===== src/rtl/uart_rx_fifo.sv =====
// Receive-side byte FIFO behind the UART receiver, with a bus slave register file and a level IRQ.
// Optional idle timeout flag is built only when UART_RX_FIFO_TIMEOUT_EN is defined.
module uart_rx_fifo #(
  parameter int unsigned DEPTH          = 16,
  parameter int unsigned THRESH_RST     = 1,
  parameter int unsigned TIMEOUT_CYCLES = 20000
) (
  input  logic        clk_i,
  input  logic        rst_i,
  input  logic [7:0]  rx_byte_i,
  input  logic        rx_valid_i,
  input  logic [31:0] req_addr_i,
  input  logic [31:0] req_value_i,
  input  logic [3:0]  req_wstrb_i,
  input  logic        req_valid_i,
  output logic        req_ready_o,
  output logic [31:0] resp_value_o,
  output logic        resp_valid_o,
  output logic        irq_o
);

  localparam int unsigned AW = $clog2(DEPTH);
  localparam int unsigned PW = AW + 1;

  localparam logic [31:0] AddrData   = 32'h0;
  localparam logic [31:0] AddrStatus = 32'h4;
  localparam logic [31:0] AddrThresh = 32'h8;
  localparam logic [31:0] AddrCtrl   = 32'hC;

  logic [7:0]    mem_q [DEPTH];
  logic [PW-1:0] wptr_q, wptr_d;
  logic [PW-1:0] rptr_q, rptr_d;
  logic          overrun_q, overrun_d;
  logic [7:0]    thresh_q, thresh_d;
  logic          resp_valid_q, resp_valid_d;
  logic [31:0]   resp_value_q, resp_value_d;

  logic [PW-1:0] level;
  logic          empty, full;
  logic          req_rd, req_wr;
  logic          push, pop, flush, clr_ovr, overflow;
  logic [7:0]    head_byte;
  logic          timeout;
  logic          lvl_hit;

  assign level     = wptr_q - rptr_q;
  assign empty     = (level == '0);
  assign full      = (level == PW'(DEPTH));
  assign head_byte = mem_q[rptr_q[AW-1:0]];

  // Partial strobes are neither read nor write: acknowledged with no effect.
  assign req_rd = req_valid_i && (req_wstrb_i == 4'h0);
  assign req_wr = req_valid_i && (req_wstrb_i == 4'hF);

  assign pop      = req_rd && (req_addr_i == AddrData) && !empty;
  assign flush    = req_wr && (req_addr_i == AddrCtrl) && req_value_i[0];
  assign clr_ovr  = req_wr && (req_addr_i == AddrCtrl) && req_value_i[1];
  assign overflow = rx_valid_i && full;
  // Flush takes priority over a same-cycle push, discarding the byte.
  assign push     = rx_valid_i && !full && !flush;

  assign lvl_hit     = (thresh_q != 8'd0) && (32'(level) >= 32'(thresh_q));
  assign irq_o       = lvl_hit | timeout;
  assign req_ready_o = 1'b1;

`ifdef UART_RX_FIFO_TIMEOUT_EN
  logic [31:0] idle_q, idle_d;
  logic        timeout_q, timeout_d;

  always_comb begin
    idle_d    = idle_q;
    timeout_d = timeout_q;
    if (push || pop || flush) begin
      idle_d = 32'd0;
    end else if (!empty && (idle_q != 32'(TIMEOUT_CYCLES))) begin
      idle_d = idle_q + 32'd1;
    end
    if (pop || flush) begin
      timeout_d = 1'b0;
    end else if (idle_d == 32'(TIMEOUT_CYCLES)) begin
      timeout_d = 1'b1;
    end
  end

  always_ff @(posedge clk_i or posedge rst_i) begin
    if (rst_i) begin
      idle_q    <= 32'd0;
      timeout_q <= 1'b0;
    end else begin
      idle_q    <= idle_d;
      timeout_q <= timeout_d;
    end
  end

  assign timeout = timeout_q;
`else
  assign timeout = 1'b0;
`endif

  always_comb begin
    wptr_d    = wptr_q;
    rptr_d    = rptr_q;
    overrun_d = overrun_q;
    thresh_d  = thresh_q;
    if (push) wptr_d = wptr_q + PW'(1);
    if (pop) rptr_d = rptr_q + PW'(1);
    if (flush) rptr_d = wptr_q;
    if (clr_ovr) overrun_d = 1'b0;
    if (overflow) overrun_d = 1'b1;
    if (req_wr && (req_addr_i == AddrThresh)) thresh_d = req_value_i[7:0];
  end

  always_comb begin
    resp_valid_d = req_valid_i;
    resp_value_d = 32'd0;
    if (req_rd) begin
      case (req_addr_i)
        AddrData:   if (!empty) resp_value_d = {23'd0, 1'b1, head_byte};
        AddrStatus: resp_value_d = {16'd0, 8'(level), 3'd0, timeout, irq_o, overrun_q, full, empty};
        AddrThresh: resp_value_d = {24'd0, thresh_q};
        default:    resp_value_d = 32'd0;
      endcase
    end
  end

  // Storage is not reset; contents are only observable through the pointers.
  always_ff @(posedge clk_i) begin
    if (push) mem_q[wptr_q[AW-1:0]] <= rx_byte_i;
  end

  always_ff @(posedge clk_i or posedge rst_i) begin
    if (rst_i) begin
      wptr_q       <= '0;
      rptr_q       <= '0;
      overrun_q    <= 1'b0;
      thresh_q     <= 8'(THRESH_RST);
      resp_valid_q <= 1'b0;
      resp_value_q <= 32'd0;
    end else begin
      wptr_q       <= wptr_d;
      rptr_q       <= rptr_d;
      overrun_q    <= overrun_d;
      thresh_q     <= thresh_d;
      resp_valid_q <= resp_valid_d;
      resp_value_q <= resp_value_d;
    end
  end

  assign resp_valid_o = resp_valid_q;
  assign resp_value_o = resp_value_q;

endmodule


===== config.mk =====
export PLATFORM = ihp-sg13g2
export DESIGN_NAME = uart_rx_fifo
export DESIGN_NICKNAME = d
export VERILOG_FILES = /design/src/rtl/uart_rx_fifo.sv
export SDC_FILE = /design/constraint.sdc
export NUM_CORES = 1
export LEC_CHECK = 0
export ABC_AREA = 1
export ABC_CLOCK_PERIOD_IN_PS = 1700
export BUFFER_PORTS_ARGS = -buffer_cell sg13g2_buf_2
export CAP_MARGIN = 30
export CORE_ASPECT_RATIO = 1.5
export CORE_MARGIN = 20
export CORE_UTILIZATION = 35
export DETAILED_ROUTE_END_ITERATION = 16
export PLACE_DENSITY = 0.59
export REMOVE_ABC_BUFFERS = 1
export SYNTH_ARGS = -nofsm -noshare
export SYNTH_HDL_FRONTEND = slang
export SYNTH_SLANG_ARGS = --single-unit

===== constraint.sdc =====
create_clock -name clk_i -period 1.7 [get_ports clk_i]
set_input_delay 0.085 -clock clk_i [delete_from_list [all_inputs] [get_ports clk_i]]
set_output_delay 0.085 -clock clk_i [all_outputs]
set_load 0.005 [all_outputs]

==> flow_summary.yaml, run 1 <==
grt:
  grt_pass1_wl_um: 58200
  antenna_found_initial: 0
  overflow: 0
  grt_max_degree: 17
  grt_pass1_vias: 8480
  grt_usage_pct: 7.58
floorplan:
  nWellTaps: 0
  initial_utilization_pct: 35.6
  rows: 70
  die-width_um: 219
  coreArea_um2: 47200
  fp.dieH_um: 308
  dieArea_um2: 67500
  num_io_pins: 115
clock_tree:
  cts_tree: "done"
  path_clk_slew_ns: 0.03
  numCtsBuffers: 49
  clockBufferDepth: 3
  cts_sinks: 161
  insertion_delay_ns: 0.38
  cts_max_level: 5
  clockRootBuffer: "buf_8"
timing:
  tns_ns: 0
  period_minus_slack_ns: 1.61
  clock_skew_ns: 0.00763
  setup_viol: 0
  drv_fanout: 1
  relSlewSlack_pct: 89.2
  tightestPinTransition_ns: 0.271
  hold_violations: 0
  rsz0062_at_grt: "true"
  max_clock_freq_ghz: 0.620
  fin_crit_sh_pct: 94.8
  final_max_slew_viol_count: 0
  worst_slack_ns: 0.0879
synthesis:
  avgSynthCellArea_um2: 15.2
  yosys.area_share.simple_pct: 36.9
  synthCells: 1108
  synthesis.area_um2: 16800
  synth_flop_cell: "dfrbpq_1"
  synth_cell_types: 35
  ys_ff_latch: 161
  synth_area_leaders: "dfrbpq_1, nand4_1, nand2_1"
  synth_top_area_share_pct: 46.9
  yosysTopAreaCell: "dfrbpq_1"
  synth_comb_area_leader: "simple AND/OR/NAND/NOR gates"
  ys_seq_area_share_pct: 46.9
  synth_compound_area_share_pct: 5.14
  synthMuxAreaShare_pct: 0.108
  yosysWarnings: 1
  synth_xor_area_share_pct: 1.04
pwr:
  power.leakage_uw: 1.77
  ir_drop_mv: 11.1
  powerDensity_nw_per_um2: 736
critical_path:
  cp_max_fo: 4
  startpoint_type: "flip-flop"
  worstPathRequired_ns: 1.62
  worstSetupEndpointType: "primary output"
  worstSetupPathType: "reg2out"
  crit_arrival_ns: 1.53
  rr_worst_depth: 13
drt:
  routed-via-count: 8655
  viasPerCell: 5.99
  first_iter_violations: 479
  wirelength_um: 38200
  first_pass_iters: 5
  drcViolationCount: 0
  drtAntennaViolNets: 0
  wl_per_cell_um: 26.4
finish:
  multi_input_area_um2: 7260
  utilization_pct: 43.5
  fillers: 2953
  layout-drive-gt1-share_pct: 21.6
  nets: 1526
  area_growth_pct: 22.3
  n_antenna_cell: 0
  finalInstanceArea_um2: 20600
  regArea_um2: 7890
run_status:
  status: "finished, violations left"
  violations: "fanout limit"
place:
  place_area_um2: 18500
  hpwlAfterDp_um: 30000
  portBuffers: 70
  place_ws_ns: -0.0882
  gp_congestion: 0.527
hold_path:
  hold_path.class: "in2async"
run:
  drv_cap: 0
-- registers in the layout, summed over array words and instances, names as in the netlist --
name,cells
thresh_q,8
mem_q,128
wptr_q,5
resp_value_o,13
resp_valid_o,1
rptr_q,5
overrun_q,1
-- logic make-up after synthesis --
logic type	after synthesis
buffers and inverters	163
other	2
AND/OR/NAND/NOR	682
AO/OA/AOI/OAI	87
flip-flops	161
multiplexers	1
XOR/XNOR	12
-- cells in the mapped netlist, types with 3 or more instances --
master    number
a21oi_1       29
a221oi_1       7
a22oi_1       13
and2_1         5
buf_1         75
buf_2         19
buf_4         20
buf_8         14
dfrbpq_1     161
inv_1         25
inv_2          3
inv_4          3
nand2_1      211
nand2_2      122
nand2b_1      48
nand3_1       73
nand4_1      146
nor2_1        62
nor2_2         3
nor3_1         4
o21ai_1       35
xnor2_1       11
-- critical path, cell delays in order, from the launching register on --
cell      delay (ns)
dfrbpq_2        0.22
buf_2           0.12
xnor2_1         0.14
buf_1           0.11
nor2_1          0.03
nor3_1          0.09
a21oi_1         0.05
a21oi_1         0.08
nand2_1         0.05
nand2_1         0.04
nand2_1         0.06
and2_1          0.08
buf_2           0.07
-- final timing paths --
kind                       slack [ns]            from         endpoint
min reg2reg                      0.29     mem_q[5][0]      mem_q[5][0]
max in group asynchronous        1.21           rst_i     resp_valid_o
max reg2reg                      0.10       wptr_q[0]     mem_q[13][0]
max                              0.09       wptr_q[1]            irq_o
min                              0.03           rst_i  resp_value_o[5]
min in group clk_i               0.03  req_wstrb_i[0]      thresh_q[3]
-- power breakdown --
part           switching [µW]  internal (µW)  total, µW
Combinational            1980           1430       3410
Clock                    1300           2790       4090
Sequential                531           7100       7630
Total                    3810          11300      15100
-- placed cells by master, fill, tap and decap left out, types with 18 or more instances in the layout --
cell type	n
buf_2	92
nand2_2	122
buf_8	42
nand2_1	211
o21ai_1	35
dfrbpq_1	158
inv_1	26
nand2b_1	48
nand3_1	73
nor2_1	62
nand4_1	146
buf_1	129
buf_4	23
dlygate4sd3_1	18
tiehi	129
tielo	19
a21oi_1	29
-- cell type report --
cell class	instances	area share (%)
clock buffers	49	7.31
clock inverters	1	0.0265
inverters	33	1.10
multi-input cells	782	35.3
flip-flops and latches	161	38.4
tie cells	148	5.22
repair buffers	271	12.7
-- what timing repair did --
item	in CTS	in global routing
setup endpoints to repair	79	91
pin swaps	0	2
endpoints found under the hold margin	42	0
setup buffers	11	5
hold buffers	18	0
resized for setup	1	14
-- metal layers --
layer   track usage [%]  vias to the layer above  wire length, µm  part of all wire (%)
Metal3             10.5                      286            15000                    39
Metal1                -                     4381                -                     -
Metal4            0.125                        4             2290                   6.0
Metal5                0                        -               62                  0.16
Metal2             20.9                     3984            20800                    54
-- metrics by stage --
| stage | power, µW | hold WS, ns | cells |
|---|---|---|---|
| after floorplan | 9650 | 0.117 | 1124 |
| after global placement | 10900 | 0.190 | 1362 |
| after detailed placement | 11000 | 0.191 | 1362 |
| after CTS | 15100 | 0.00734 | 1441 |
| after global routing | 15800 | 0.0139 | 1445 |
| final | 15100 | 0.0287 | 1445 |
No activity file was read; power rests on OpenSTA's default activity.
==> inputs of run 2 (changes only) <==
==> constraint.sdc (replaced) <==
create_clock -name clk_i -period 1.7 [get_ports clk_i]
set_input_delay 0.085 -clock clk_i [delete_from_list [all_inputs] [get_ports clk_i]]
set_output_delay 0.085 -clock clk_i [all_outputs]
set_load 0.02 [all_outputs]
==> flow_summary.yaml, run 2 (synthesis gave the netlist of run 1 again) <==
floorplan:
  num_io_pins: 115
  initial_utilization_pct: 35.6
  fp.dieH_um: 308
  coreArea_um2: 47200
  nWellTaps: 0
  rows: 70
  die-width_um: 219
  dieArea_um2: 67500
grt:
  grt_usage_pct: 7.58
  overflow: 0
  grt_pass1_vias: 8485
  antenna_found_initial: 0
  grt_max_degree: 17
  grt_pass1_wl_um: 58200
pwr:
  ir_drop_mv: 11.1
  switching_share_pct: 25.3
  power.leakage_uw: 1.77
  p_comb_share_pct: 22.6
  internal-power_uw: 11300
  p_total_uw: 15200
  p_sw_uw: 3830
  powerDensity_nw_per_um2: 736
  clkPwrFrac_pct: 27.0
  p_seq_share_pct: 50.4
drt:
  drcViolationCount: 0
  wl_per_cell_um: 26.5
  routed-via-count: 8631
  first_iter_violations: 511
  drtAntennaViolNets: 0
  viasPerCell: 5.97
  wirelength_um: 38200
  first_pass_iters: 4
finish:
  area_growth_pct: 22.4
  layout_commonest_cell: "nand2_1"
  n_antenna_cell: 0
  layout-drive-gt1-share_pct: 21.9
  final_cell_mix: "nand2_1, dfrbpq_1, nand4_1"
  finalInstanceArea_um2: 20600
  nets: 1526
  largest_reg_flops: 128
  fillers: 2950
  fin_cells: 1445
critical_path:
  startpoint_type: "flip-flop"
  cpPeakStageDelay_ns: 0.22
  cp.buffers_inverters: 4
  cp_max_fo: 5
  cpMaxStageDelayCell: "dfrbpq_2"
  worstPathRequired_ns: 1.62
  worstSetupEndpointType: "primary output"
  worstSetupPathType: "reg2out"
  crit_arrival_ns: 1.50
  cp_cell_sequence: "buf_4, xnor2_1, buf_1, inv_1, nor3_1, a21oi_1, a21oi_1, nand2_1, nand2_1, nand2_2, and2_1, buf_2"
  crit_family: "buffers and inverters"
clock_tree:
  path_clk_slew_ns: 0.03
  clockBufferDepth: 3
  insertion_delay_ns: 0.38
  cts_max_level: 5
  clockRootBuffer: "buf_8"
  numCtsBuffers: 49
  cts_tree: "done"
  cts_sinks: 161
place:
  portBuffers: 70
  hpwlAfterDp_um: 30000
  gp_congestion: 0.527
  placed_cells: 1362
  place_ws_ns: -0.0882
  place_area_um2: 18500
timing:
  max_clock_freq_ghz: 0.630
  hold_violations: 0
  worst_slack_ns: 0.112
  period_minus_slack_ns: 1.59
  tightestPinTransition_ns: 0.268
  relSlewSlack_pct: 89.3
  fin_crit_sh_pct: 93.4
  final_max_slew_viol_count: 0
  drv_fanout: 1
  setup_viol: 0
  clock_skew_ns: 0.00732
  hold_slack_ns: 0.0297
  rsz0062_at_grt: "true"
run_status:
  violations: "fanout limit"
  status: "finished, violations left"
hold_path:
  hold_path.class: "in2async"
run:
  drv_cap: 0
run 2: timing repair:
action / in CTS / in global routing
endpoints found under the setup margin: 79 / 85
pin swaps: 2 / 5
hold buffers: 18 / 0
gates resized for setup: 1 / 17
setup buffers: 12 / 4
cloned: 0 / 0
hold endpoints to repair: 42 / 0
run 2: final timing paths:
kind | start | endpoint | slack, ns | cells after the start
worst max-delay path | wptr_q[0] | irq_o | 0.11 | 12
worst min-delay path | rst_i | resp_value_o[5] | 0.03 | 2
worst max register to register | rptr_q[1] | mem_q[13][0] | 0.11 | 12
worst min register to register | mem_q[5][0] | mem_q[5][0] | 0.29 | 2
max in group asynchronous | rst_i | resp_valid_o | 1.21 | 4
min in group clk_i | req_wstrb_i[0] | thresh_q[3] | 0.03 | 5
run 2: cell type report:
cell class	instances	area, µm²	share of cell area (%)
Clock buffer	49	1500	7.31
Clock inverter	1	5.44	0.0265
Inverter	33	227	1.10
Multi-Input combinational cell	782	7270	35.3
Sequential cell	161	7890	38.4
Tie cell	148	1070	5.22
Timing Repair Buffer	271	2610	12.7
run 2: power by group through the flow:
stage | clock (µW) | sequential [µW] | combinational, µW
2_1_floorplan | 0 | 7530 | 2130
3_3_place_gp | 0 | 7640 | 3250
3_5_place_dp | 0 | 7660 | 3300
4_1_cts | 4130 | 7620 | 3400
5_1_grt | 4300 | 7720 | 3810
6_report | 4090 | 7630 | 3430
run 2: metal layers:
| metal | wire length, µm | track usage, % |
|---|---|---|
| Metal2 | 21000 | 20.9 |
| Metal3 | 15100 | 10.5 |
| Metal4 | 2090 | 0.125 |
| Metal5 | 9 | 0 |
run 2: stage by stage:
step                TNS [ns]  utilization (%)
finish                     0             43.6
detailed placement     -1.04             39.2
floorplan            -131.15                -
global route          -0.117             43.6
global placement      -0.414             39.2
CTS                        0             43.4
